==> src/rtl/cgra_sram_bank_arbiter.sv <==
// Round-robin arbiter sharing one single-port CGRA SRAM bank between
// NumPorts requesters. Grants are combinational and the response is
// returned one cycle after the grant. A sleep/wake sequencer drains the
// bank before it enters retention and holds grants off for a settle time
// after it leaves retention.
module cgra_sram_bank_arbiter #(
  parameter int NumPorts   = 2,
  parameter int NumWords   = 1024,
  parameter int WakeCycles = 4,
  parameter int AddrWidth  = $clog2(NumWords)
) (
  input  logic                          clk_i,
  input  logic                          rst_i,
  input  logic [NumPorts-1:0]           req_i,
  input  logic [NumPorts-1:0]           we_i,
  input  logic [NumPorts*AddrWidth-1:0] addr_i,
  input  logic [NumPorts*32-1:0]        wdata_i,
  input  logic [NumPorts*4-1:0]         be_i,
  output logic [NumPorts-1:0]           gnt_o,
  output logic [NumPorts-1:0]           rvalid_o,
  output logic [31:0]                   rdata_o,
  input  logic                          sleep_req_i,
  output logic                          sleep_ack_o,
  output logic                          mem_req_o,
  output logic                          mem_we_o,
  output logic [AddrWidth-1:0]          mem_addr_o,
  output logic [31:0]                   mem_wdata_o,
  output logic [3:0]                    mem_be_o,
  input  logic [31:0]                   mem_rdata_i,
  output logic                          set_retentive_o
);

  localparam int PtrW = (NumPorts > 1) ? $clog2(NumPorts) : 1;

  typedef enum logic [1:0] {
    ST_ACTIVE = 2'd0,
    ST_DRAIN  = 2'd1,
    ST_RET    = 2'd2,
    ST_WAKE   = 2'd3
  } state_t;

  state_t              r_state;
  logic [PtrW-1:0]     r_ptr;
  logic [NumPorts-1:0] r_rvalid;
  logic [7:0]          r_wake_cnt;
  logic                r_sleep_ack;
  logic                r_set_ret;

  logic                w_arb_en;
  logic                w_found;
  logic                w_hit;
  logic [NumPorts-1:0] w_gnt;
  logic [PtrW-1:0]     w_next_ptr;
  logic                w_mem_we;
  logic [AddrWidth-1:0] w_mem_addr;
  logic [31:0]         w_mem_wdata;
  logic [3:0]          w_mem_be;

  // Round-robin scan: offsets are visited in order starting at the pointer,
  // so the first requesting port at the smallest offset wins. Grants are
  // only possible in ACTIVE with no sleep request, which gives sleep priority.
  always_comb begin
    w_arb_en   = (r_state == ST_ACTIVE) && !sleep_req_i;
    w_gnt      = '0;
    w_found    = 1'b0;
    w_hit      = 1'b0;
    w_next_ptr = r_ptr;
    for (int off = 0; off < NumPorts; off++) begin
      for (int p = 0; p < NumPorts; p++) begin
        w_hit      = w_arb_en && !w_found && req_i[p] &&
                     (r_ptr == PtrW'((p + NumPorts - off) % NumPorts));
        w_gnt[p]   = w_gnt[p] | w_hit;
        w_next_ptr = w_hit ? PtrW'((p + 1) % NumPorts) : w_next_ptr;
        w_found    = w_found | w_hit;
      end
    end
  end

  // Payload mux: AND-OR selection by the one-hot grant, so idle cycles
  // drive all-zero data towards the bank.
  always_comb begin
    w_mem_we    = 1'b0;
    w_mem_addr  = '0;
    w_mem_wdata = 32'd0;
    w_mem_be    = 4'd0;
    for (int p = 0; p < NumPorts; p++) begin
      w_mem_we    = w_mem_we | (we_i[p] & w_gnt[p]);
      w_mem_addr  = w_mem_addr | (addr_i[p*AddrWidth +: AddrWidth] & {AddrWidth{w_gnt[p]}});
      w_mem_wdata = w_mem_wdata | (wdata_i[p*32 +: 32] & {32{w_gnt[p]}});
      w_mem_be    = w_mem_be | (be_i[p*4 +: 4] & {4{w_gnt[p]}});
    end
  end

  assign gnt_o           = w_gnt;
  assign mem_req_o       = |w_gnt;
  assign mem_we_o        = w_mem_we;
  assign mem_addr_o      = w_mem_addr;
  assign mem_wdata_o     = w_mem_wdata;
  assign mem_be_o        = w_mem_be;
  assign rvalid_o        = r_rvalid;
  assign rdata_o         = mem_rdata_i;
  assign sleep_ack_o     = r_sleep_ack;
  assign set_retentive_o = r_set_ret;

  // Retention sequencer, round-robin pointer and response register. The
  // retention outputs are registered and change on entry to RET / WAKE.
  always_ff @(posedge clk_i) begin
    if (rst_i) begin
      r_state     <= ST_ACTIVE;
      r_ptr       <= '0;
      r_rvalid    <= '0;
      r_wake_cnt  <= 8'd0;
      r_sleep_ack <= 1'b0;
      r_set_ret   <= 1'b0;
    end else begin
      r_rvalid <= w_gnt;
      r_ptr    <= w_next_ptr;
      case (r_state)
        ST_ACTIVE: begin
          if (sleep_req_i) begin
            r_state <= ST_DRAIN;
          end else begin
            r_state <= ST_ACTIVE;
          end
        end
        ST_DRAIN: begin
          // The bank is idle by now; any last response leaves this cycle.
          r_state     <= ST_RET;
          r_set_ret   <= 1'b1;
          r_sleep_ack <= 1'b1;
        end
        ST_RET: begin
          if (!sleep_req_i) begin
            r_state     <= ST_WAKE;
            r_wake_cnt  <= 8'(WakeCycles);
            r_set_ret   <= 1'b0;
            r_sleep_ack <= 1'b0;
          end else begin
            r_state <= ST_RET;
          end
        end
        ST_WAKE: begin
          // Sleep requests here are ignored; ACTIVE picks them up at once.
          if (r_wake_cnt <= 8'd1) begin
            r_state    <= ST_ACTIVE;
            r_wake_cnt <= 8'd0;
          end else begin
            r_wake_cnt <= r_wake_cnt - 8'd1;
          end
        end
        default: begin
          r_state     <= ST_ACTIVE;
          r_wake_cnt  <= 8'd0;
          r_set_ret   <= 1'b0;
          r_sleep_ack <= 1'b0;
        end
      endcase
    end
  end

endmodule
==> config.mk <==
export PLATFORM = ihp-sg13g2
export DESIGN_NAME = cgra_sram_bank_arbiter
export DESIGN_NICKNAME = d
export VERILOG_FILES = /design/src/rtl/cgra_sram_bank_arbiter.sv
export SDC_FILE = /design/constraint.sdc
export NUM_CORES = 1
export LEC_CHECK = 0
export CAP_MARGIN = 20
export CORE_MARGIN = 22
export CORE_UTILIZATION = 61
export CTS_BUF_LIST = sg13g2_buf_8
export CTS_CLUSTER_DIAMETER = 40
export DETAILED_ROUTE_END_ITERATION = 10
export DONT_BUFFER_PORTS = 1
export HOLD_SLACK_MARGIN = 0.06
export PLACE_DENSITY = 0.8
export REMOVE_ABC_BUFFERS = 1
export SYNTH_ARGS = -nofsm -noshare
export SYNTH_HDL_FRONTEND = slang
export SYNTH_SLANG_ARGS = --single-unit
==> constraint.sdc <==
create_clock -name clk_i -period 1.1 [get_ports clk_i]
set_clock_uncertainty 0.05 [all_clocks]
set_input_delay 0.055 -clock clk_i [delete_from_list [all_inputs] [get_ports clk_i]]
set_output_delay 0.055 -clock clk_i [all_outputs]
set_load 0.02 [all_outputs]
==> impl_metrics.ini, run 1 <==
[status]
outcome = finished with violations
violations = negative setup slack

[yosys]
synth-seq-cells = 14
netlist_area_um2 = 2970
postSynthCellCount = 276
syn_area_per_cell_um2 = 10.8
synth-warning-count = 1
ys_seq_area_frac = 0.231
ys_types = 25

[cts]
numCtsBuffers = 3
htreeDepth = 1
cts.path.max_buffers = 2
clockRootBuffer = buf_8
clk_pin_slew_ns = 0.03
clk_latency_ns = 0.13
clock-sinks = 14
cts_tree = done

[floorplanning]
dieArea_um2 = 12900
num_rows = 18
ios = 217
tap_cells = 0
die_w_um = 114
chipHeight_um = 114
coreArea_um2 = 4740
start_util = 0.627

[finish]
diodes = 0
drive_above_1_share = 0.265
fin_nets = 457
layout_commonest_cell = inv_1
final_util = 0.754
syn2layout_area_growth_pct = 20.3
final_cell_area_um2 = 3570
final_cell_mix = inv_1, o21ai_1, buf_2

[timing]
tightest_slew_ns = 0.306
period_minus_slack_ns = 1.19
finalSetupTns_ns = -2.00
fin_crit_sh = 1.08
hold_viol_final = 0
setup_viol = 45
drv_fanout = 0
fmax_mhz = 838
setup_ws_ns = -0.0934
finalMaxSlewViolations = 0
rsz0062_at_grt = true
relSlewSlack = 0.878

[placed_design]
gp_congestion = 0.635
dpl_worst_slack_ns = 0.0501
placed_cell_area_um2 = 3080
hpwl_um = 8680
io_buffer_count = 0

[critical_path]
endpoint_kind = output pin
path_max_fanout = 7
cp-start-kind = flop
worstSetupPathType = reg -> out
critical_path_arrival_ns = 1.09
worst-endpoint-required_ns = 1.00

[grt]
grt_max_degree = 9
grt_usage = 0.102
antenna_found_initial = 0
overflow = 0
grt_first_pass_wirelength_um = 13700
grt_pass1_vias = 1781

[power]
vdd_drop_max_mv = 6.62
p_leak_nw = 108
p_per_area_nw_per_um2 = 448
p_total_mw = 1.60

[flow_run]
max_cap_violations = 0

[route]
dr.pass1.iters = 4
wire_per_inst_um = 34.5
vias_per_cell = 6.28
ant_nets = 0
vias = 2034
drc = 0
routed_wl_um = 11200
drtIter0Drc = 195

[worst_hold_path]
hold_path_class = in -> out
-- cells by family after synthesis --
group / count (synthesis) / synth area share
buffers and inverters: 102 / 0.295
and+or+nand+nor: 94 / 0.268
AOI/OAI and AO/OA: 65 / 0.204
DFF: 14 / 0.231
other: 1 / 0.00244
-- cells in the mapped netlist --
library cell / number / area (µm²)
nand2_2: 10 / 109
nand2b_1: 6 / 54.4
buf_1: 33 / 240
buf_2: 4 / 36.3
nor4_1: 3 / 32.7
a221oi_1: 1 / 14.5
tiehi: 1 / 7.26
and2_1: 2 / 18.1
o21ai_1: 53 / 481
buf_8: 7 / 165
nor3_2: 1 / 16.3
nor2b_1: 1 / 9.07
and3_1: 2 / 25.4
dfrbpq_1: 14 / 686
nor2_1: 9 / 65.3
nand3_1: 4 / 36.3
buf_16: 3 / 136
inv_1: 55 / 299
or3_1: 1 / 12.7
a22oi_1: 2 / 21.7
nand2_1: 48 / 348
nor3_1: 6 / 54.4
nand3b_1: 1 / 12.7
a21o_1: 2 / 25.4
a21oi_1: 7 / 63.5
-- report_power, final --
part / internal [mW] / switching (mW)
logic: 0.231 / 0.300
registers: 0.734 / 0.0259
clock network: 0.201 / 0.108
-- per-layer routing --
metal	global-route usage	up-vias	wire length, µm
Metal1	-	916	-
Metal2	0.252	954	5400
Metal3	0.155	142	4720
Metal4	0	22	740
Metal5	0.0130	-	321
-- area by class of cell --
class	count	area (µm²)
fillers	189	1160
tie cells	14	102
flip-flops and latches	14	686
inverters	55	299
clock buffers	3	70.8
repair buffers	79	974
multi-input cells	159	1440
-- repair_timing --
item / in CTS / in global routing
setup buffers: 8 / 3
pin swaps: 7 / 12
endpoints found under the setup margin: 44 / 51
resized for setup: 29 / 27
hold endpoints to repair: 8 / 0
hold buffers: 4 / 0
-- final timing paths --
kind | end | slack, ns | cells past startpoint | startpoint
max | mem_be_o[2] | -0.09 | 6 | r_state[1]$_SDFFE_PP0P_
min | rdata_o[10] | 0.06 | 0 | mem_rdata_i[10]
max reg2reg | r_wake_cnt[2]$_SDFFE_PP0P_ | 0.07 | 5 | r_wake_cnt[3]$_SDFFE_PP0P_
min reg2reg | r_wake_cnt[7]$_SDFFE_PP0P_ | 0.26 | 2 | r_wake_cnt[7]$_SDFFE_PP0P_
-- through the flow --
| step | hold slack (ns) | instances |
|---|---|---|
| final | 0.0603 | 324 |
| after global routing | 0.0609 | 324 |
| after CTS | 0.0611 | 321 |
| after detailed placement | 0.0611 | 306 |
| after global placement | 0.0611 | 306 |
| after floorplan | 0.0577 | 242 |
-- flip-flops by register name (all words and copies together), names as in the netlist --
name and count:
r_ptr 1, r_state 2, r_wake_cnt 8, rvalid_o 2, set_retentive_o 1
-- worst max-delay path: stages, from the launching register on --
cell	delay [ns]
dfrbpq_1	0.18
nor3_2	0.12
and3_2	0.21
buf_8	0.12
buf_2	0.11
nand2_1	0.08
o21ai_1	0.14
Note: power is estimated with default switching activity, not from simulation.
==> run 2: changes to the inputs <==
--- a/config.mk
+++ b/config.mk
@@ -15,6 +15,7 @@
 export HOLD_SLACK_MARGIN = 0.06
 export PLACE_DENSITY = 0.8
 export REMOVE_ABC_BUFFERS = 1
+export SETUP_SLACK_MARGIN = 0.3
 export SYNTH_ARGS = -nofsm -noshare
 export SYNTH_HDL_FRONTEND = slang
 export SYNTH_SLANG_ARGS = --single-unit
==> run 2 against run 1 <==
  * The flow still finishes with violations (negative setup slack)
  * Worst hold slack lost 0.010 ns
  * Cell area rose by 9.8%
  * Combinational power is 18% higher
  * Core utilization rose by 7.4 points
  * Worst setup slack got worse by 0.023 ns
  * Clock power rose by 5%
  * Global-route usage is 1.1 points higher
  * Critical endpoint is now mem_addr_o[1]
  * Highest routed layer unchanged
==> impl_metrics.ini, run 2 (synthesis results as in run 1) <==
[route]
routed-wl-metal3_um = 5490
ant_nets = 0
dr_wl_metal4_um = 1320
drc = 0
vias_per_cell = 6.57
drtIter0Drc = 224
vias = 2254
wire_per_inst_um = 38.4
dr.pass1.iters = 4
routed_wl_um = 13200
metal2_length_um = 6270

[cts]
numCtsBuffers = 3
cts.path.max_buffers = 2
clockRootBuffer = buf_8
htreeDepth = 1
clk_latency_ns = 0.13
clk_pin_slew_ns = 0.03
clock-sinks = 14
cts_tree = done

[critical_path]
worstSetupPathType = reg -> out
cp-start-kind = flop
path_max_fanout = 7
r2r_start = r_state[1]$_SDFFE_PP0P_
endpoint_kind = output pin
crit_path_start = r_state[1]$_SDFFE_PP0P_
worst-endpoint-required_ns = 1.00
critical_path_arrival_ns = 1.11

[timing]
finalSetupTns_ns = -2.83
fmax_mhz = 822
setup_ws_ns = -0.116
tightest_slew_ns = 0.316
fin_crit_sh = 1.11
hold_ws_ns = 0.0499
period_minus_slack_ns = 1.22
finalMaxSlewViolations = 0
setup_viol = 46
rsz0062_at_grt = true
relSlewSlack = 0.874
drv_fanout = 0
hold_viol_final = 0

[status]
violations = negative setup slack
outcome = finished with violations

[floorplanning]
ios = 217
die_w_um = 114
chipHeight_um = 114
coreArea_um2 = 4740
num_rows = 18
tap_cells = 0
start_util = 0.627
dieArea_um2 = 12900

[power]
p_leak_nw = 97.3
internal_power_mw = 1.21
switching_share = 0.296
power_switching_uw = 511
vdd_drop_max_mv = 11.0
p_seq_frac = 0.447
p_per_area_nw_per_um2 = 440
pwr-share-clk = 0.189
p_comb_frac = 0.364

[finish]
layout_commonest_cell = o21ai_1
syn2layout_area_growth_pct = 32.1
stdcell_count = 343
diodes = 0
regMostFlops = r_wake_cnt
fin_nets = 476
largest_reg_flops = 8
final_cell_mix = o21ai_1, inv_1, buf_2
drive_above_1_share = 0.359

[placed_design]
gp_congestion = 0.635
dpl_worst_slack_ns = 0.0501
hpwl_um = 8680
dp_cells = 306
io_buffer_count = 0

[grt]
antenna_found_initial = 0
grt_first_pass_wirelength_um = 15100
grt_max_degree = 9
grt_pass1_vias = 1831
overflow = 0
grt_usage = 0.113

[flow_run]
max_cap_violations = 0

[worst_hold_path]
hold_path_class = in -> reg
worstHoldStart = sleep_req_i
-- run 2: cell types whose count changed in the layout (fill, tap and decap cells not counted), moves of 7 or more --
cell | before | now
buf_2 | 43 | 50
dfrbpq_2 | 0 | 9
buf_1 | 13 | 25
dfrbpq_1 | 14 | 5
-- run 2: per-stage QoR --
step	total power [mW]	instance area (µm²)	util
6_report	1.73	3920	0.828
5_1_grt	1.78	3920	0.828
4_1_cts	1.60	3590	0.758
3_5_place_dp	1.19	3080	0.651
3_3_place_gp	1.18	3080	0.651
2_1_floorplan	1.03	2490	-
-- run 2: power groups by stage --
stage | registers (mW) | logic [mW] | clock network (mW)
CTS | 0.766 | 0.516 | 0.315
floorplan | 0.764 | 0.264 | 0
finish | 0.772 | 0.629 | 0.325
detailed placement | 0.764 | 0.422 | 0
global route | 0.772 | 0.663 | 0.344
global placement | 0.763 | 0.416 | 0
-- run 2: path summary, 6_finish.rpt --
kind | endpoint | slack, ns | depth (start not counted)
min reg2reg | r_wake_cnt[4]$_SDFFE_PP0P_ | 0.27 | 2
max | mem_addr_o[1] | -0.12 | 7
min | r_wake_cnt[7]$_SDFFE_PP0P_ | 0.05 | 2
max reg2reg | r_wake_cnt[3]$_SDFFE_PP0P_ | 0.04 | 8
-- run 2: final cells by class --
class | count | area (µm²)
fill | 150 | 813
sequential | 14 | 702
clock buffer | 3 | 70.8
timing repair buffer | 98 | 1190
inverter | 55 | 316
multi-input combinational | 159 | 1550
tie | 14 | 102
-- run 2: what timing repair did --
item,in CTS,in global routing
hold buffers,3,0
resized for setup,61,39
hold endpoints to repair,8,0
pin swaps,14,21
setup buffers,11,20
setup endpoints to repair,61,64
-- run 2: critical path, stage by stage, from the launching register on --
cell and delay [ns]:
dfrbpq_2 0.19, nor3_2 0.12, and3_2 0.20, buf_8 0.11, buf_16 0.08, nand2_1 0.08, o21ai_1 0.07, buf_2 0.14
-- run 2: metal layers --
layer / GRT usage / part of all wire
Metal4: 0.00578 / 0.10
Metal3: 0.175 / 0.42
Metal2: 0.285 / 0.48
Metal5: 0.00145 / 0.0063
==> run 3: changes to the inputs <==
--- a/config.mk
+++ b/config.mk
@@ -5,6 +5,7 @@
 export SDC_FILE = /design/constraint.sdc
 export NUM_CORES = 1
 export LEC_CHECK = 0
+export ABC_AREA = 1
 export CAP_MARGIN = 20
 export CORE_MARGIN = 22
 export CORE_UTILIZATION = 61
==> run 3 against run 2 <==
  * The flow still finishes with violations (negative setup slack)
  * Count of clock-buffer cells in the layout unchanged
  * Fmax fell by 10%
  * Power is 4.3% lower
  * Non-clock buffer count increased by 5
  * Critical path depth up 1
  * Register-to-register slack worse by 0.29 ns
==> impl_metrics.ini, run 3 <==
[timing]
period_minus_slack_ns = 1.35
rsz0062_at_grt = true
drv_fanout = 0
finalMaxSlewViolations = 0
setup_ws_ns = -0.255
fmax_mhz = 738
relSlewSlack = 0.878
finalSetupTns_ns = -9.36
setup_viol = 51
tightest_slew_ns = 0.306
fin_crit_sh = 1.23
hold_viol_final = 0

[grt]
grt_pass1_vias = 1925
grt_usage = 0.121
overflow = 0
antenna_found_initial = 0
grt_max_degree = 13
grt_first_pass_wirelength_um = 15200

[yosys]
netlist_area_um2 = 2730
ys_seq_area_frac = 0.251
yosysMostFrequentCell = nand2_1
yosys.area.top_type = dfrbpq_1
postSynthCellCount = 276
syn_area_per_cell_um2 = 9.89
synthTopCellsByCount = nand2_1, inv_1, o21ai_1, buf_1, dfrbpq_1
synthTopCellsByArea = dfrbpq_1, nand2_1, o21ai_1, inv_1, buf_1
ys_types = 21
synth-seq-cells = 14
synth-warning-count = 1
yosys.area.top_type_share = 0.251
synth-main-ff-cell = dfrbpq_1

[route]
vias_per_cell = 6.40
routed_wl_um = 13000
dr_wl_metal4_um = 1380
ant_nets = 0
metal2_length_um = 5540
drtIter0Drc = 167
top_layer = Metal5
dr.pass1.iters = 4
wire_per_inst_um = 37.0
routed-wl-metal3_um = 5860
vias = 2248
drc = 0

[worst_hold_path]
worstHoldStart = req_i[0]
hold_path_end = r_ptr$_SDFFE_PP0P_
holdPathStages = 3
hold_path_class = in -> reg

[finish]
stdcell_count = 351
layout_commonest_cell = buf_2
final_cell_mix = buf_2, nand2_1, inv_1
regMostFlops = r_wake_cnt
diodes = 0
fin_nets = 484
final_util = 0.885
drive_above_1_share = 0.328
syn2layout_area_growth_pct = 39.1
fillers = 124
largest_reg_flops = 8

[floorplanning]
dieArea_um2 = 12300
chipHeight_um = 111
tap_cells = 0
ios = 217
coreArea_um2 = 4290
die_w_um = 111
num_rows = 17
start_util = 0.636

[cts]
clk_latency_ns = 0.13
cts.path.max_buffers = 2
clockRootBuffer = buf_8
cts_tree = done
clk_pin_slew_ns = 0.03
numCtsBuffers = 3
htreeDepth = 1
clock-sinks = 14
cts_hold_buffers = 1

[power]
p_comb_frac = 0.350
p_per_area_nw_per_um2 = 435
p_total_mw = 1.65
switching_share = 0.290
p_leak_nw = 74.7
power_switching_uw = 479
p_seq_frac = 0.450
vdd_drop_max_mv = 8.09
internal_power_mw = 1.17
pwr-share-clk = 0.200

[critical_path]
cp_top_family = buffers and inverters
cpPeakStageDelay_ns = 0.19
r2r_start = r_state[1]$_SDFFE_PP0P_
rr_worst_depth = 12
path_max_fanout = 7
r2r_slack_ns = -0.25
critical_path_arrival_ns = 1.25
endpoint_kind = output pin
timing.rr.end = r_ptr$_SDFFE_PP0P_
crit_chain = nor3_2 > nand3_1 > inv_2 > buf_8 > buf_1 > nand2_1 > o21ai_1 > buf_2
cp.buffers_inverters = 4
worstSetupPathType = reg -> out
cp-start-kind = flop
worst-endpoint-required_ns = 1.00
cp_slowest_cell = dfrbpq_2

[placed_design]
gp_congestion = 0.684
hpwl_um = 8750
dp_cells = 317
dpl_worst_slack_ns = -0.0542
io_buffer_count = 0

[status]
violations = negative setup slack
outcome = finished with violations

[flow_run]
max_cap_violations = 0
[run 3: cell types whose count changed after synthesis, moves of 4 or more]
| cell | change |
|---|---|
| buf_8 | -4 |
| o21ai_1 | -4 |
| inv_1 | +5 |
| a21oi_1 | +4 |
| nand2_1 | +18 |
| nand2_2 | -9 |
| nand2b_1 | -4 |
[run 3: layer usage]
layer   vias to the layer above  track usage
Metal2                     1079        0.268
Metal4                       18       0.0138
Metal5                        -      0.00150
Metal1                      959            -
Metal3                      192        0.209
[run 3: cell families after synthesis]
family | count (synthesis) | synth area share
xor gates and xnor gates | 2 | 0.0106
AOI/OAI and AO/OA | 62 | 0.209
and+or+nand+nor | 93 | 0.265
other | 1 | 0.00266
buffers and inverters | 104 | 0.262
DFF | 14 | 0.251
[run 3: layout make-up]
cell class,count,area (µm²),share of cell area
timing repair buffer,103,1180,0.312
inverter,60,341,0.0899
sequential,14,700,0.185
clock buffer,3,70.8,0.0186
multi-input combinational,157,1400,0.368
tie,14,102,0.0268
[run 3: worst register-to-register path, stage delays in order (launching register included)]
cell,delay (ns)
dfrbpq_2,0.19
nor3_2,0.15
buf_2,0.12
nand3_1,0.08
buf_1,0.09
buf_1,0.07
buf_1,0.07
buf_2,0.08
buf_2,0.08
buf_1,0.07
buf_1,0.07
buf_1,0.06
and2_1,0.07
[run 3: worst max-delay path by stage]
stage	startpoint	to	slack (ns)	depth (start not counted)
final	r_state[1]$_SDFFE_PP0P_	mem_wdata_o[15]	-0.25	8
after global routing	r_state[1]$_SDFFE_PP0P_	mem_wdata_o[15]	-0.31	8
after CTS	r_state[1]$_SDFFE_PP0P_	mem_wdata_o[28]	-0.14	8
after detailed placement	r_state[0]$_SDFFE_PP0P_	mem_wdata_o[28]	-0.05	8
after global placement	r_state[0]$_SDFFE_PP0P_	mem_wdata_o[28]	0.03	8
after floorplan	r_state[0]$_SDFFE_PP0P_	mem_addr_o[0]	-0.20	5
[run 3: repair_timing]
item / in CTS / in global routing
resized for setup: 51 / 35
pin swaps: 14 / 15
endpoints found under the hold margin: 14 / 1
setup endpoints to repair: 62 / 63
setup buffers: 19 / 9
[run 3: power by group through the flow]
stage               logic (mW)  clock network (mW)  registers, mW
finish                   0.578               0.330          0.743
global route             0.609               0.341          0.743
CTS                      0.479               0.316          0.741
detailed placement       0.414                   0          0.743
global placement         0.407                   0          0.742
floorplan                0.244                   0          0.741
[run 3: through the flow]
stage | hold slack (ns) | instance area [µm²]
after CTS | 0.0604 | 3520
after global placement | 0.0604 | 3100
final | 0.0499 | 3800
after floorplan | 0.0577 | 2430
after detailed placement | 0.0604 | 3100
after global routing | 0.0532 | 3800
